<file path="config.mk">
export PLATFORM = asap7
export DESIGN_NAME = reg_file_write_port_flat
export DESIGN_NICKNAME = d
export VERILOG_FILES = /design/src/rtl/reg_file_write_port_if.sv /design/src/rtl/reg_file_write_port.sv /design/src/flat_wrapper.sv
export SDC_FILE = /design/constraint.sdc
export NUM_CORES = 2
export LEC_CHECK = 0
export ABC_AREA = 1
export BUFFER_PORTS_ARGS = -buffer_cell BUFx4_ASAP7_75t_R
export CORE_UTILIZATION = 58
export CORNER = BC
export CTS_CLUSTER_SIZE = 12
export DETAILED_ROUTE_END_ITERATION = 12
export PLACE_DENSITY = 0.8
export SYNTH_ARGS = -nofsm -noshare
export SYNTH_HDL_FRONTEND = slang
export SYNTH_HIERARCHICAL = 1
export SYNTH_MINIMUM_KEEP_SIZE = 0
export SYNTH_SLANG_ARGS = --single-unit
</file>
<file path="constraint.sdc">
# times in ps, capacitances in fF
create_clock -name clk_i -period 510 [get_ports clk_i]
set_input_delay 102 -clock clk_i [delete_from_list [all_inputs] [get_ports clk_i]]
set_output_delay 102 -clock clk_i [all_outputs]
set_load 1 [all_outputs]
</file>
<file path="src/rtl/reg_file_write_port_if.sv">
// Write-request handshake for the register-file write port.
// The master (producer) drives the request and the slave (write port) returns ready.
interface reg_file_write_port_if #(
  parameter int WIDTH = 32,
  parameter int SIZE  = 5
) ();
  logic             wr_valid;
  logic             wr_ready;
  logic [SIZE-1:0]  wr_addr;
  logic [WIDTH-1:0] wr_data;

  modport master (output wr_valid, output wr_addr, output wr_data, input wr_ready);
  modport slave  (input wr_valid, input wr_addr, input wr_data, output wr_ready);
endinterface

</file>
<file path="src/rtl/reg_file_write_port.sv">
// Write side of the 32-entry register file: a small request FIFO drained one entry
// per cycle into the register array, which is exposed flat to the read mux.

module reg_file_cell #(
  parameter int WIDTH = 32
) (
  input  logic             clk_i,
  input  logic             reset_i,
  input  logic             we_i,
  input  logic [WIDTH-1:0] d_i,
  output logic [WIDTH-1:0] q_o
);
  logic [WIDTH-1:0] q_q;

  always_ff @(posedge clk_i) begin
    if (reset_i)   q_q <= '0;
    else if (we_i) q_q <= d_i;
  end

  assign q_o = q_q;
endmodule

module reg_file_write_port #(
  parameter int WIDTH = 32,
  parameter int SIZE  = 5,
  parameter int DEPTH = 4
) (
  input  logic                         clk_i,
  input  logic                         reset_i,
  reg_file_write_port_if.slave         wr,
  input  logic                         commit_en_i,
  output logic [31:0]                  wr_en_onehot_o,
  output logic [32*WIDTH-1:0]          regs_flat_o,
  output logic [$clog2(DEPTH+1)-1:0]   pending_o,
  output logic                         busy_o
);
  localparam int NREG  = 32;
  localparam int PTR_W = $clog2(DEPTH);
  localparam int CNT_W = $clog2(DEPTH+1);

  typedef struct packed {
    logic [SIZE-1:0]  addr;
    logic [WIDTH-1:0] data;
  } wr_req_t;

  wr_req_t                    fifo_q [DEPTH];
  logic [PTR_W-1:0]           wr_ptr_q, wr_ptr_d, rd_ptr_q, rd_ptr_d;
  logic [CNT_W-1:0]           cnt_q, cnt_d;
  logic [NREG-1:0]            we_d, wr_en_q;
  logic [NREG-1:0][WIDTH-1:0] regs;
  logic                       push, pop;
  wr_req_t                    head;

  // Ready depends only on occupancy, so a full FIFO refuses even when a pop is coming.
  assign wr.wr_ready = (cnt_q < CNT_W'(DEPTH));
  assign push        = wr.wr_valid && wr.wr_ready;
  assign pop         = (cnt_q != '0) && commit_en_i;
  assign head        = fifo_q[rd_ptr_q];

  always_comb begin
    wr_ptr_d = wr_ptr_q;
    rd_ptr_d = rd_ptr_q;
    cnt_d    = cnt_q;
    we_d     = '0;
    if (push) wr_ptr_d = wr_ptr_q + PTR_W'(1);
    if (pop) begin
      rd_ptr_d = rd_ptr_q + PTR_W'(1);
      // Register 0 is hardwired: its entry is consumed but no enable fires.
      if (head.addr != '0) we_d[head.addr] = 1'b1;
    end
    case ({push, pop})
      2'b10:   cnt_d = cnt_q + CNT_W'(1);
      2'b01:   cnt_d = cnt_q - CNT_W'(1);
      default: cnt_d = cnt_q;
    endcase
  end

  always_ff @(posedge clk_i) begin
    if (reset_i) begin
      wr_ptr_q <= '0;
      rd_ptr_q <= '0;
      cnt_q    <= '0;
      wr_en_q  <= '0;
    end else begin
      wr_ptr_q <= wr_ptr_d;
      rd_ptr_q <= rd_ptr_d;
      cnt_q    <= cnt_d;
      wr_en_q  <= we_d;
    end
  end

  // Payload storage needs no reset; the pointer reset alone discards buffered entries.
  always_ff @(posedge clk_i) begin
    if (push) fifo_q[wr_ptr_q] <= {wr.wr_addr, wr.wr_data};
  end

  for (genvar i = 0; i < NREG; i++) begin : g_reg
    if (i == 0) begin : g_zero
      assign regs[i] = '0;
    end else begin : g_cell
      reg_file_cell #(.WIDTH(WIDTH)) u_cell (
        .clk_i   (clk_i),
        .reset_i (reset_i),
        .we_i    (we_d[i]),
        .d_i     (head.data),
        .q_o     (regs[i])
      );
    end
  end

  assign regs_flat_o    = regs;
  assign wr_en_onehot_o = wr_en_q;
  assign pending_o      = cnt_q;
  assign busy_o         = (cnt_q != '0);
endmodule
</file>
<file path="src/flat_wrapper.sv">
// flat-port wrapper written by rule: the top's interface ports become plain ports
module reg_file_write_port_flat 
#(
  parameter int WIDTH = 32,
  parameter int SIZE  = 5,
  parameter int DEPTH = 4
)
  (clk_i, reset_i, commit_en_i, wr_en_onehot_o, regs_flat_o, pending_o, busy_o, wr_wr_valid, wr_wr_addr, wr_wr_data, wr_wr_ready);
  reg_file_write_port_if #(.WIDTH(WIDTH), .SIZE(SIZE)) wr_i ();
  input  logic clk_i;
  input  logic reset_i;
  input  logic commit_en_i;
  output logic [31:0] wr_en_onehot_o;
  output logic [32*WIDTH-1:0] regs_flat_o;
  output logic [$clog2(DEPTH+1)-1:0] pending_o;
  output logic busy_o;
  input wire logic [$bits(wr_i.wr_valid)-1:0] wr_wr_valid;
  input wire logic [$bits(wr_i.wr_addr)-1:0] wr_wr_addr;
  input wire logic [$bits(wr_i.wr_data)-1:0] wr_wr_data;
  output wire logic [$bits(wr_i.wr_ready)-1:0] wr_wr_ready;
  assign wr_i.wr_valid = wr_wr_valid;
  assign wr_i.wr_addr = wr_wr_addr;
  assign wr_i.wr_data = wr_wr_data;
  assign wr_wr_ready = wr_i.wr_ready;
  reg_file_write_port #(.WIDTH(WIDTH), .SIZE(SIZE), .DEPTH(DEPTH)) u_core (.clk_i(clk_i), .reset_i(reset_i), .wr(wr_i), .commit_en_i(commit_en_i), .wr_en_onehot_o(wr_en_onehot_o), .regs_flat_o(regs_flat_o), .pending_o(pending_o), .busy_o(busy_o));
endmodule
</file>
Word-level counts from Yosys, hierarchy flattened
Memories as Yosys holds them, arrays and structs flattened. A register that Yosys moved wholly into a read port is not among the register bits.
Index checks and enable logic that the tools add are counted.
Widths: inputs -> output; s select.
{"block": "word_totals", "reg_bits": 1031, "mem_bits_rw": 148, "word_cells": 64, "n_memories": 1}
{"block": "classes", "add_sub_neg": 4, "order_cmp": 3, "n_eq_ne": 2, "n_mux": 9, "bitwise_logic": 2, "n_reduce_logical": 7}
{"name": "u_core.fifo_q", "depth": 4, "word_bits": 37, "rd": 1, "rd_ports_with_merged_regs": 1, "write_ports": 1, "line_no": "reg_file_write_port.sv:46", "text": "wr_req_t fifo_q [DEPTH];"}
{"operator": "$mux 32", "n": 2}
{"operator": "$lt 5x6->1 const B", "n": 1}
{"operator": "$pmux 3 s2", "n": 1}
{"operator": "$demux 1 s5", "n": 1}
{"operator": "$ge 5x1->1 const B", "n": 1}
{"operator": "$reduce_bool 5->1", "n": 1}
{"operator": "$add 2x1->2 const B", "n": 2}
{"operator": "$mux 2", "n": 2}
{"operator": "$add 3x1->3 const B", "n": 1}
{"operator": "$logic_and 1x1->1", "n": 3}
{"operator": "$lt 3x3->1 const B", "n": 1}
{"operator": "$mux 1", "n": 3}
{"operator": "$reduce_bool 3->1", "n": 1}
{"operator": "$reduce_or 3->1", "n": 1}
{"operator": "$sub 3x1->3 const B", "n": 1}
{"operator": "$eq 2x1->1 const B", "n": 1}
{"operator": "$eq 2x2->1 const B", "n": 1}
{"operator": "$not 1->1", "n": 2}
{"operator": "$reduce_bool 2->1", "n": 1}

Logic depth before layout (Yosys ltp)
{"block": "logic_depth", "depth_word": 6, "depth_mapped": 14, "ltp_nobuf": 10}

Cells and area by module
The synthesis kept the hierarchy.
{"module": "reg_file_cell", "instances": 31, "cells_each": 172, "area_each_um2": 25.573, "seq_area_each_um2": 9.331}
{"module": "reg_file_write_port", "instances": 1, "cells_each": 944, "area_each_um2": 125.286, "seq_area_each_um2": 55.112}

Worst setup path after synthesis
No wires, ideal clock.
{"block": "synth_path", "path_type": "register to register", "start": "reg with a tool-made name", "end": "reg u_core.g_reg[10].g_cell.u_cell.q_q[24]", "setup_ps": 14.9, "arrival_time_ps": 376.3, "slack_ps": 118.8, "path_stages_with_launch": 10, "period_less_slack_ps": 391.2, "path_cell_list": "DFFHQNx1 -> INVx4 -> BUFx6f -> BUFx2 -> BUFx2 -> AO21x1 -> AO21x1 -> NAND2x1 -> NOR2x2 -> NOR2x2"}
{"item": "to (signal assigned)", "line_no": "reg_file_write_port.sv:17", "text": "else if (we_i) q_q <= d_i;"}
{"item": "to (decl)", "line_no": "reg_file_write_port.sv:13", "text": "logic [WIDTH-1:0] q_q;"}

==> summary.md <==
| Metric | Value |
|---|---|
| Clk slew on worst S/H paths | `10 ps` |
| Core ar. | `1580 um^2` |
| Setup Skew | `12.5 ps` |
| Post-DP HPWL | `18.1 mm` |
| Slew margin rel. | `22.0%` |
| Worst Reg2Reg Path Length in Cells | `11` |
| CP dominant cell by count | `NOR2x2` |
| Sink Count | `1181` |
| Post-layout util | `65.3%` |
| Overall Power | `9.57 mW` |
| Share of the synthesized area in the top cell type | `37.5%` |
| Max FO, Critical Path | `75` |
| CTS buffer count | `108` |
| Synth Register Bits | `1181` |
| Synth area leaders | `DFFHQNx1 38%, NOR2x2 30%, OAI21x1 13%, INVx1 4.9%, BUFx12f 3.5%` |
| M3 Track Usage GR | `35.1%` |
| Yosys cell types | `25` |
| Die height | `41.8 um` |
| Cells after Synth | `6276` |
| CTS max path bufs | `3` |
| Die width | `41.8 um` |
| XOR/XNOR share of the synthesized area | `0%` |
| First-pass GRT wire length | `34.4 mm` |
| HP Start | `wr_wr_data[11]` |
| CTS tree | `done` |
| Critical path class | `reg2reg` |
| Largest net degree at the start of global routing | `76` |
| Setup crit start kind | `register` |
| FP Rows | `147` |
| Area leader, netlist | `DFFHQNx1` |
| LEAKAGE | `666 nW` |
| Compound-gate portion of the synthesized area | `15.8%` |
| Commonest cells in the synthesized netlist | `1863 x NOR2x2, 1181 x DFFHQNx1, 1038 x INVx1` |
| Adder-Cell Fraction of Synth Area | `0%` |
| YS warnings | `64` |
| Asr flop ratio synth | `0%` |
| Post-route setup TNS | `0 ps` |
| Skew-Pair Late Insertion Delay | `90 ps` |
| Hold path depth | `2` |
| Worst R2R End | `u_core/g_reg[6].g_cell.u_cell/q_o[16]` |
| DR DRC count | `0` |
| Critical-path top delay cell | `DFFHQNx2` |
| Worst Path Arrival | `516 ps` |
| Outcome | `completed` |
| Number of fill cells | `7426` |
| R2R setup slack | `70 ps` |
| Final min period | `440 ps` |
| Avg Cell Area, Syn | `0.146 um^2` |
| Pre-antenna DRT Iters | `5` |
| Share of cells above drive strength 1 | `48.0%` |
| # resized after CTS | `0` |
| Worst-Margin Slew | `250 ps` |
| Post-Layout Cell Count | `7593` |
| GR Util M4 | `6.04%` |
| Total length of routed wires | `24.4 mm` |
| Hold Path End | `u_core/fifo_q[3][11]` |
| Largest family of logic cells by synthesized area | `simple AND/OR/NAND/NOR gates` |
| Top Ports | `1102` |
| Final slew viol count | `0` |
| Synth Cell Area | `918 um^2` |
| Hold/Removal Path Class | `in2reg` |
| Area Overhead vs Synth | `12.3%` |
| Total track usage | `16.5%` |
| Max Cap Violations | `0` |
| Period Utilization, post-route | `86.3%` |
| I/O Buffers | `1069` |
| Worst path required time | `585 ps` |
| Antenna Nets Post-Route | `0` |
| Most numerous cell in the Yosys netlist | `NOR2x2` |
| Primary FF master, synth | `DFFHQNx1` |
| Post-CTS Setup Inserts | `0` |
| Pwr Density | `9280 nW/um^2` |
| ANT cells | `0` |
| Slowest stage delay, CP | `47 ps` |
| Die footprint | `1750 um^2` |
| Final hold vios | `0` |
| Crit-path cells | `INVx4 -> AOI21x1 -> NAND2x1 -> NAND2x1 -> INVx1 -> NAND2x2 -> BUFx3 -> NOR2x2 -> INVx11 -> NOR2x2 -> NOR2x2` |
| Layout Nets | `7259` |
| Total number of vias | `56968` |
| M2 Track Usage GR | `35.4%` |
| GRT Max-Usage Layer | `M2` |
| Sequential area share after synthesis | `37.5%` |
| Gr ovfl total | `0` |
| Fmax | `2270 MHz` |
| Post-DR wirelength/cell | `3.22 um` |
| Peak supply drop | `0.00557 V` |
| Root buffer cell | `BUFx8` |
| RePlAce Congestion | `0.598` |
| CTS Hold Buffers Added | `0` |
| Vias in the first global route | `50899` |
| Final setup violation count | `0` |
| Initial DRC count | `919` |
| Avg Vias per Cell | `7.50` |
| RSZ-0062 raised after global routing | `false` |
| H-Tree Depth | `3` |
| Initial core utilization | `58.2%` |
| Simple-Gate Fraction of Synth Area | `34.1%` |
| Crit. End Element | `register` |
| Dpl cells | `7476` |
## cell type report
cell class | instances | area, um^2 | share of cell area [%]
Sequential cell | 1181 | 344 | 33.4
Tap cell | 368 | 10.7 | 1.04
Clock buffer | 111 | 34.0 | 3.30
Timing Repair Buffer | 1207 | 123 | 12.0
Inverter | 1102 | 53.7 | 5.21
Clock inverter | 6 | 2.13 | 0.207
Multi-Input combinational cell | 3585 | 461 | 44.7
Tie cell | 33 | 1.44 | 0.140
## state kept, by name (all words and copies together), names as in the netlist, named ones only
register                    flops
u_core/g.g_cell.u_cell/q_o    992
u_core/fifo_q                 148
u_core/wr_en_onehot_o          32
u_core/pending_o                3
u_core/rd_ptr_q                 2
u_core/wr_ptr_q                 2
## per-stage QoR
step           hold slack (ps)  setup WS (ps)  area (um^2)
6_report                  34.9           69.7         1030
5_1_grt                   28.0           60.4         1030
4_1_cts                   24.6            108         1030
3_5_place_dp              44.2            109          995
3_3_place_gp              44.2            115          995
2_1_floorplan             43.3            119          919
## layer usage
| layer | wire length [um] | up-vias |
|---|---|---|
| M1 | - | 20510 |
| M2 | 7960 | 31486 |
| M3 | 12400 | 4100 |
| M4 | 3200 | 864 |
| M5 | 889 | 4 |
| M6 | 0 | 4 |
| M7 | 12 | - |
## report_power, final
group	internal (mW)	switching (mW)
clock network	1.94	1.40
logic	0.653	1.59
registers	3.87	0.114
total	6.46	3.10
## worst max-delay path, delay by kind of cell, from the launching register on
kind,cells,cell delay [ps]
simple gates,6,137
compound gates,1,24
buf+inv,4,105
flops,1,47
## worst max path at each step
stage / startpoint / to / slack (ps)
floorplan: register / u_core/g_reg[10].g_cell.u_cell/q_o[24] / 119
global placement: register / u_core/g_reg[6].g_cell.u_cell/q_o[14] / 115
detailed placement: register / u_core/g_reg[6].g_cell.u_cell/q_o[10] / 109
CTS: register / u_core/g_reg[6].g_cell.u_cell/q_o[16] / 108
global route: register / u_core/g_reg[6].g_cell.u_cell/q_o[16] / 60
finish: register / u_core/g_reg[6].g_cell.u_cell/q_o[16] / 70
## cell usage in the layout, fill, tap and decap left out, drive strengths merged, types with 4 or more instances in the layout
cell type	synthesis	layout
INV	1102	1104
NOR3	31	31
AND3	4	4
NAND2	199	199
NOR2	2048	2048
OA21	148	148
TIELO	1	33
DFFHQN	1181	1181
AO21	131	131
CKINVDC	0	4
BUF	407	1318
AOI21	4	4
NAND3	6	6
OAI21	1005	1005
## kinds of logic after synthesis
group | Yosys count
AOI/OAI and AO/OA | 1293
and+or+nand+nor | 2292
other | 1
buffers and inverters | 1509
DFF | 1181
Power figures use the tool's default switching activity.
